$ cat config.mk
export PLATFORM = asap7
export DESIGN_NAME = segment_transition_ctl
export DESIGN_NICKNAME = d
export VERILOG_FILES = /design/src/rtl/segment_transition_ctl.sv
export SDC_FILE = /design/constraint.sdc
export NUM_CORES = 1
export LEC_CHECK = 0
export BUFFER_PORTS_ARGS = -buffer_cell BUFx2_ASAP7_75t_R
export CORE_MARGIN = 1
export CORE_UTILIZATION = 49
export CORNER = BC
export CTS_CLUSTER_DIAMETER = 50
export CTS_CLUSTER_SIZE = 28
export DETAILED_ROUTE_END_ITERATION = 8
export PLACE_DENSITY_LB_ADDON = 0.1
export SYNTH_ARGS = -nofsm -noshare
export SYNTH_HDL_FRONTEND = slang
export SYNTH_SLANG_ARGS = --single-unit
$ cat constraint.sdc
# times in ps, capacitances in fF
create_clock -name CLK -period 250 [get_ports CLK]
set_input_delay 50 -clock CLK [delete_from_list [all_inputs] [get_ports CLK]]
set_output_delay 50 -clock CLK [all_outputs]
set_load 5 [all_outputs]
$ cat src/rtl/segment_transition_ctl.sv
// Read-segment switch scheduler for one double-buffered playback engine.
// Arms a transition on UPDATE_SETTINGS and flips SEGMENT when the selected condition hits.
module segment_transition_ctl #(
   parameter int unsigned SysTimeWidth = 64,
   parameter int unsigned NumGpio      = 4
) (
   input  logic                    CLK,
   input  logic                    RST,
   input  logic                    UPDATE_SETTINGS,
   input  logic                    REQ_RD_SEGMENT,
   input  logic [7:0]              TRANSITION_MODE,
   input  logic [63:0]             TRANSITION_VALUE,
   input  logic [SysTimeWidth-1:0] SYS_TIME,
   input  logic                    LOOP_END,
   input  logic [NumGpio-1:0]      GPIO_IN,
   output logic                    SEGMENT,
   output logic                    SEGMENT_SWAP,
   output logic                    PENDING,
   output logic                    LATE
);

   localparam logic [7:0] ModeSyncIdx = 8'h00;
   localparam logic [7:0] ModeSysTime = 8'h01;
   localparam logic [7:0] ModeGpio    = 8'h02;
   localparam logic [7:0] ModeExt     = 8'hF0;

   typedef enum logic [2:0] {
      StIdle,
      StWaitIdx,
      StWaitTime,
      StWaitGpio,
      StExt
   } state_e;

   state_e                  state_q, state_d;
   logic                    segment_q, segment_d;
   logic                    swap_q, swap_d;
   logic                    pending_q, pending_d;
   logic                    late_q, late_d;
   logic                    req_q, req_d;
   logic [SysTimeWidth-1:0] value_q, value_d;
   logic                    first_q, first_d;
   logic                    edge_q, edge_d;
   logic                    gpio_cur;
   logic                    gpio_new;
   logic                    hit;

   // Pin select for the armed request and for the one being latched this cycle.
   always_comb begin
      gpio_cur = 1'b0;
      gpio_new = 1'b0;
      for (int i = 0; i < int'(NumGpio); i++) begin
         if (value_q[1:0] == i[1:0]) gpio_cur = GPIO_IN[i];
         if (TRANSITION_VALUE[1:0] == i[1:0]) gpio_new = GPIO_IN[i];
      end
   end

   always_ff @(posedge CLK or posedge RST) begin
      if (RST) begin
         state_q   <= StIdle;
         segment_q <= 1'b0;
         swap_q    <= 1'b0;
         pending_q <= 1'b0;
         late_q    <= 1'b0;
         req_q     <= 1'b0;
         value_q   <= '0;
         first_q   <= 1'b0;
         edge_q    <= 1'b0;
      end else begin
         state_q   <= state_d;
         segment_q <= segment_d;
         swap_q    <= swap_d;
         pending_q <= pending_d;
         late_q    <= late_d;
         req_q     <= req_d;
         value_q   <= value_d;
         first_q   <= first_d;
         edge_q    <= edge_d;
      end
   end

   always_comb begin
      state_d   = state_q;
      segment_d = segment_q;
      swap_d    = 1'b0;
      pending_d = pending_q;
      late_d    = late_q;
      req_d     = req_q;
      value_d   = value_q;
      first_d   = 1'b0;
      edge_d    = gpio_cur;
      hit       = 1'b0;

      if (UPDATE_SETTINGS) begin
         // A new request always discards the armed one, even on its hit cycle.
         req_d     = REQ_RD_SEGMENT;
         value_d   = TRANSITION_VALUE[SysTimeWidth-1:0];
         late_d    = 1'b0;
         edge_d    = gpio_new;
         pending_d = 1'b0;
         state_d   = StIdle;
         case (TRANSITION_MODE)
            ModeSyncIdx: begin
               if (REQ_RD_SEGMENT != segment_q) begin
                  state_d   = StWaitIdx;
                  pending_d = 1'b1;
               end
            end
            ModeSysTime: begin
               if (REQ_RD_SEGMENT != segment_q) begin
                  state_d   = StWaitTime;
                  pending_d = 1'b1;
                  first_d   = 1'b1;
               end
            end
            ModeGpio: begin
               if (REQ_RD_SEGMENT != segment_q) begin
                  state_d   = StWaitGpio;
                  pending_d = 1'b1;
               end
            end
            ModeExt: begin
               state_d = StExt;
               if (REQ_RD_SEGMENT != segment_q) begin
                  segment_d = REQ_RD_SEGMENT;
                  swap_d    = 1'b1;
               end
            end
            default: begin
               if (REQ_RD_SEGMENT != segment_q) begin
                  segment_d = REQ_RD_SEGMENT;
                  swap_d    = 1'b1;
               end
            end
         endcase
      end else begin
         unique case (state_q)
            StIdle:     ;
            StWaitIdx:  hit = LOOP_END;
            StWaitTime: begin
               if (SYS_TIME >= value_q) begin
                  hit    = 1'b1;
                  late_d = first_q;
               end
            end
            StWaitGpio: hit = gpio_cur & ~edge_q;
            StExt: begin
               if (LOOP_END) begin
                  segment_d = ~segment_q;
                  swap_d    = 1'b1;
               end
            end
            default:    state_d = StIdle;
         endcase
         if (hit) begin
            segment_d = req_q;
            swap_d    = 1'b1;
            pending_d = 1'b0;
            state_d   = StIdle;
         end
      end
   end

   assign SEGMENT      = segment_q;
   assign SEGMENT_SWAP = swap_q;
   assign PENDING      = pending_q;
   assign LATE         = late_q;

endmodule

==> flow_summary.ini, run 1 <==
[detailed_routing]
routed-wl-m4_microns = 146
drt-pass1-iter-count = 4
m3_length_microns = 706
ant_nets = 0
drt-m2-wl_microns = 505
route.detailed.drc = 0
via_count = 5425
routed_wirelength_microns = 1480
post_drt_via_cell_ratio = 6.45
drt_iter0_markers = 108
wire_per_inst_microns = 1.76

[power]
p_per_area_nw_per_um2 = 13100
finalPower_mw = 1.22
ir_worst_vdd_uv = 4730
p_leak_nw = 52.2

[timing]
setup_slack_ps = -24.4
worst_pin_slew_ps = 97.6
finalCritPeriodShare_pct = 110
fin_crit_ps = 274
finalMaxSlewViolations = 0
fin_skew_ps = 3.02
hold_viol = 0
setup_viol = 7
whs_ps = 14.3
setup_tns_ps = -106
rsz0062_at_grt = true
fmax_ghz = 3.64
relSlewSlack_pct = 69.5

[synthesis]
avgSynthCellArea_sq_um = 0.149
syn_area_sq_um = 68.6
ys_types = 35
seq_area_frac_synth_pct = 40.9
synth_async_sr_flop_share_pct = 100
ys.flop_type = DFFASRHQNx1
synth_top_area_share_pct = 40.9
ys_ff_latch = 74
yosysWarnings = 1
yosys.area.top_type = DFFASRHQNx1
netlist_instances = 461
netlist_top_cells_count = 74 x DFFASRHQNx1, 74 x NAND2x1, 72 x OA21x2, 34 x XOR2x2, 22 x INVx1
synth_area_leaders = DFFASRHQNx1 41%, OA21x2 11%, NAND2x1 9.4%

[grt]
grt_pass1_wl_microns = 2440
grt_pass1_vias = 5532
grt_max_degree = 33
track_usage_pct = 9.86
overflow = 0

[final_layout]
diodes = 0
fin_util_pct = 67.9
multi_input_area_sq_um = 38.4
nets = 895
final_cell_area_sq_um = 92.8
final.fill_count = 770
area_delta_synth_final_pct = 35.3
seq_area_sq_um = 28.1
drive_above_1_share_pct = 55.0
stdcell_count = 841

[floorplan]
dieArea_sq_um = 191
die_h_microns = 13.8
num_rows = 43
io_pins = 149
die_w_microns = 13.8
coreArea_sq_um = 137
initial_utilization_pct = 50.2

[placed_design]
hpwlAfterDp_microns = 1230
place_congestion = 0.551
port_buffers = 148
place_ws_ps = -35.3
place_inst = 820
placed_area_sq_um = 90.3

[clock_network]
htreeDepth = 3
cts_hold_buf = 0
insertion_delay_ps = 47
cts_resized = 0
clock-sinks = 74
path_clk_slew_ps = 18
cts.path.max_buffers = 2
numCtsBuffers = 9
cts_tree = done
cts-root-buf = BUFx4

[min_path]
min_path_type = in2reg

[worst_setup_path]
path_class = reg2reg
cp-start-kind = flop
reg2reg_setup_slack_ps = -24
end_kind = flop
critPathRequiredTime_ps = 283
critPathArrivalTime_ps = 308
crit_fanout = 3

[run]
maxCapViolations = 0

[run_status]
status = finished, violations left
violations = negative setup slack
-- layer usage --
metal | track usage (%) | share of wire [%] | vias to the layer above
M3 | 19.2 | 48 | 329
M5 | 5.83 | 8.2 | 0
M6 | 0 | 0 | 0
M1 | - | - | 2125
M2 | 20.0 | 34 | 2867
M4 | 3.63 | 9.9 | 104
M7 | 0 | 0 | -
-- layout make-up --
| cell class | count | area share [%] |
|---|---|---|
| sequential | 74 | 30.2 |
| multi-input combinational | 349 | 41.4 |
| tap | 86 | 2.70 |
| inverter | 22 | 1.08 |
| tie | 74 | 3.49 |
| clock buffer | 16 | 2.17 |
| timing repair buffer | 220 | 18.9 |
-- cells in the final DEF (no fill, tap or decap), types with 4 or more instances in the layout --
master / instances
XOR2x2: 34
BUFx2: 151
XNOR2x2: 4
NOR2x1: 15
BUFx6f: 8
MAJx2: 11
TIEHIx1: 74
AND2x2: 18
OA211x2: 21
NAND2x1: 74
AO221x1: 7
AND5x1: 6
DFFASRHQNx1: 74
AO22x1: 11
XOR2x1: 5
OR2x2: 7
AND4x1: 11
BUFx3: 64
BUFx4: 9
AND3x1: 10
INVx1: 20
AO21x1: 18
OA21x2: 72
-- registers in the layout, indices dropped and copies added, names as in the netlist --
name          cells
LATE              1
PENDING           1
SEGMENT           1
SEGMENT_SWAP      1
edge_q            1
first_q           1
req_q             1
state_q           3
value_q          64
-- power by group --
group,leakage [nW],switching [mW],internal [mW]
sequential,8.88,0.0363,0.415
clock,1.65,0.151,0.199
combinational,41.6,0.169,0.248
total,52.2,0.356,0.862
-- final timing paths --
check                                      from     endpoint  cells after the start
max                                 value_q[28]      SEGMENT                      9
min reg2reg                         value_q[41]  value_q[41]                      2
min in group asynchronous                   RST  value_q[44]                      2
max in group asynchronous                   RST  value_q[59]                      3
max reg2reg                         value_q[28]      SEGMENT                      9
min                        TRANSITION_VALUE[36]  value_q[36]                      2
-- timing repair --
item	CTS	global route
setup buffers	4	1
setup endpoints to repair	7	7
pin swaps	5	4
cloned	0	0
-- logic make-up (layout without fill, tap and decap cells) --
| group | count (synthesis) | in the layout | share of synthesized area [%] |
|---|---|---|---|
| XOR/XNOR | 43 | 43 | 10.2 |
| adder cells (fa/ha/maj) | 11 | 11 | 2.11 |
| other | 1 | 74 | 0.0638 |
| flip-flops | 74 | 74 | 40.9 |
| AO/OA/AOI/OAI | 146 | 146 | 24.1 |
| buffers and inverters | 37 | 258 | 3.00 |
| AND/OR/NAND/NOR | 149 | 149 | 19.7 |
-- critical path, cell delays in order (launching register included) --
cell and delay, ps:
DFFASRHQNx1 50, XOR2x2 28, AND4x1 25, AND3x1 23, AND4x1 24, AND5x1 28, OA31x2 25, OA31x2 20
AO31x2 17, AO221x2 20
Power figures use the tool's default switching activity.
==> run 2: changes to the inputs <==
--- a/config.mk
+++ b/config.mk
@@ -7,12 +7,13 @@
 export LEC_CHECK = 0
 export BUFFER_PORTS_ARGS = -buffer_cell BUFx2_ASAP7_75t_R
 export CORE_MARGIN = 1
-export CORE_UTILIZATION = 49
+export CORE_UTILIZATION = 54
 export CORNER = BC
 export CTS_CLUSTER_DIAMETER = 50
 export CTS_CLUSTER_SIZE = 28
 export DETAILED_ROUTE_END_ITERATION = 8
 export PLACE_DENSITY_LB_ADDON = 0.1
+export SETUP_SLACK_MARGIN = 2.0
 export SYNTH_ARGS = -nofsm -noshare
 export SYNTH_HDL_FRONTEND = slang
 export SYNTH_SLANG_ARGS = --single-unit
==> constraint.sdc (replaced) <==
# times in ps, capacitances in fF
create_clock -name CLK -period 260 [get_ports CLK]
set_input_delay 52 -clock CLK [delete_from_list [all_inputs] [get_ports CLK]]
set_output_delay 52 -clock CLK [all_outputs]
set_load 5 [all_outputs]
==> flow_summary.ini, run 2 (synthesized netlist as in run 1, its figures left out) <==
[run]
maxCapViolations = 0

[clock_network]
path_clk_slew_ps = 16
cts.path.max_buffers = 2
cts_hold_buf = 0
cts_tree = done
insertion_delay_ps = 47
clock-sinks = 74
numCtsBuffers = 9
htreeDepth = 3
cts-root-buf = BUFx4

[timing]
whs_ps = 14.7
setup_slack_ps = -11.2
setup_tns_ps = -46.2
fmax_ghz = 3.69
fin_skew_ps = 2.78
setup_viol = 6
finalCritPeriodShare_pct = 104
hold_viol = 0
relSlewSlack_pct = 73.1
worst_pin_slew_ps = 86.1
fin_crit_ps = 271
finalMaxSlewViolations = 0
rsz0062_at_grt = true

[run_status]
violations = negative setup slack
status = finished, violations left

[power]
internal_power_mw = 0.826
ir_worst_vdd_uv = 7390
p_comb_share_pct = 33.0
pwr-share-clk_pct = 29.5
p_leak_nw = 51.1
switching_share_pct = 29.1
seq_power_share_pct = 37.5
p_sw_mw = 0.339
p_per_area_nw_per_um2 = 12800

[floorplan]
io_pins = 149
die_h_microns = 13.3
coreArea_sq_um = 124
dieArea_sq_um = 176
initial_utilization_pct = 55.1
die_w_microns = 13.3
num_rows = 41

[final_layout]
diodes = 0
drive_above_1_share_pct = 53.9
final_cell_mix = 149 x BUFx2, 74 x DFFASRHQNx1, 74 x TIEHIx1, 74 x NAND2x1, 72 x OA21x2
nets = 876
area_delta_synth_final_pct = 32.9
final.fill_count = 652
reg_top3 = value_q: 64 flops, state_q: 3 flops
final_common_cell = BUFx2
regMostFlops = value_q
largest_register_ffs = 64
final_cell_area_sq_um = 91.1

[worst_setup_path]
end_kind = flop
reg2reg_setup_slack_ps = -11
path_class = reg2reg
critPathArrivalTime_ps = 314
r2r_cells = 10
cp-start-kind = flop
crit_fanout = 4
reg2reg_to = state_q[0]
critPathRequiredTime_ps = 303
r2r_start = value_q[28]

[detailed_routing]
route.detailed.drc = 0
post_drt_via_cell_ratio = 6.59
drt-pass1-iter-count = 4
wire_per_inst_microns = 1.76
routed_wirelength_microns = 1440
drt_iter0_markers = 122
routed-wl-m4_microns = 163
m3_length_microns = 672
ant_nets = 0
via_count = 5382
drt-m2-wl_microns = 502

[grt]
grt_max_degree = 37
grt_pass1_wl_microns = 2360
grt_pass1_vias = 5361
overflow = 0
track_usage_pct = 10.2

[placed_design]
placed_area_sq_um = 88.8
place_ws_ps = -26.5
port_buffers = 148
place_congestion = 0.543
hpwlAfterDp_microns = 1200

[min_path]
min_path_type = in2async
[run 2: power by group through the flow]
stage / sequential [mW] / clock, mW / combinational (mW)
after CTS: 0.437 / 0.347 / 0.383
after floorplan: 0.450 / 0 / 0.257
after detailed placement: 0.446 / 0 / 0.382
final: 0.437 / 0.344 / 0.384
after global routing: 0.439 / 0.360 / 0.401
after global placement: 0.445 / 0 / 0.378
[run 2: how the worst max path moves through the flow]
stage,from,to
final,value_q[28],state_q[0]
after global routing,value_q[28],state_q[0]
after CTS,value_q[28],SEGMENT
after detailed placement,SYS_TIME[60],SEGMENT
after global placement,SYS_TIME[60],SEGMENT
after floorplan,SYS_TIME[28],SEGMENT
[run 2: worst max-delay path, stage by stage, from the launching register on]
cell	delay, ps
DFFASRHQNx1	50
XOR2x2	29
AND4x1	23
AND3x1	21
AND4x1	24
AND5x1	29
OA31x2	23
BUFx3	15
NOR2x2	9
AND3x2	18
AO32x1	24
[run 2: per-layer routing]
| metal | up-vias | track usage [%] | part of all wire [%] |
|---|---|---|---|
| M2 | 2837 | 22.3 | 35 |
| M5 | 0 | 5.48 | 7.1 |
| M7 | - | 0 | 0 |
| M4 | 95 | 3.64 | 11 |
| M6 | 0 | 0 | 0 |
| M3 | 363 | 19.3 | 47 |
| M1 | 2087 | - | - |
[run 2: what timing repair did]
item / 4_1_cts / 5_1_grt
setup endpoints to repair: 6 / 7
resized for setup: 1 / 0
pin swaps: 6 / 0
setup buffers: 1 / 1
[run 2: layout make-up]
class / instances / area, sq um / share of cell area [%]
Multi-Input combinational cell: 349 / 38.5 / 42.2
Sequential cell: 74 / 28.1 / 30.8
Timing Repair Buffer: 201 / 15.9 / 17.4
Tie cell: 74 / 3.24 / 3.55
Tap cell: 82 / 2.39 / 2.63
Clock buffer: 15 / 2.04 / 2.24
Inverter: 22 / 1.01 / 1.10
[run 2: metrics by stage]
stage / total power [mW] / utilization (%) / instances
floorplan: 0.707 / - / 534
global placement: 0.822 / 71.4 / 800
detailed placement: 0.828 / 71.4 / 800
CTS: 1.17 / 73.2 / 816
global route: 1.20 / 73.3 / 817
finish: 1.16 / 73.3 / 817
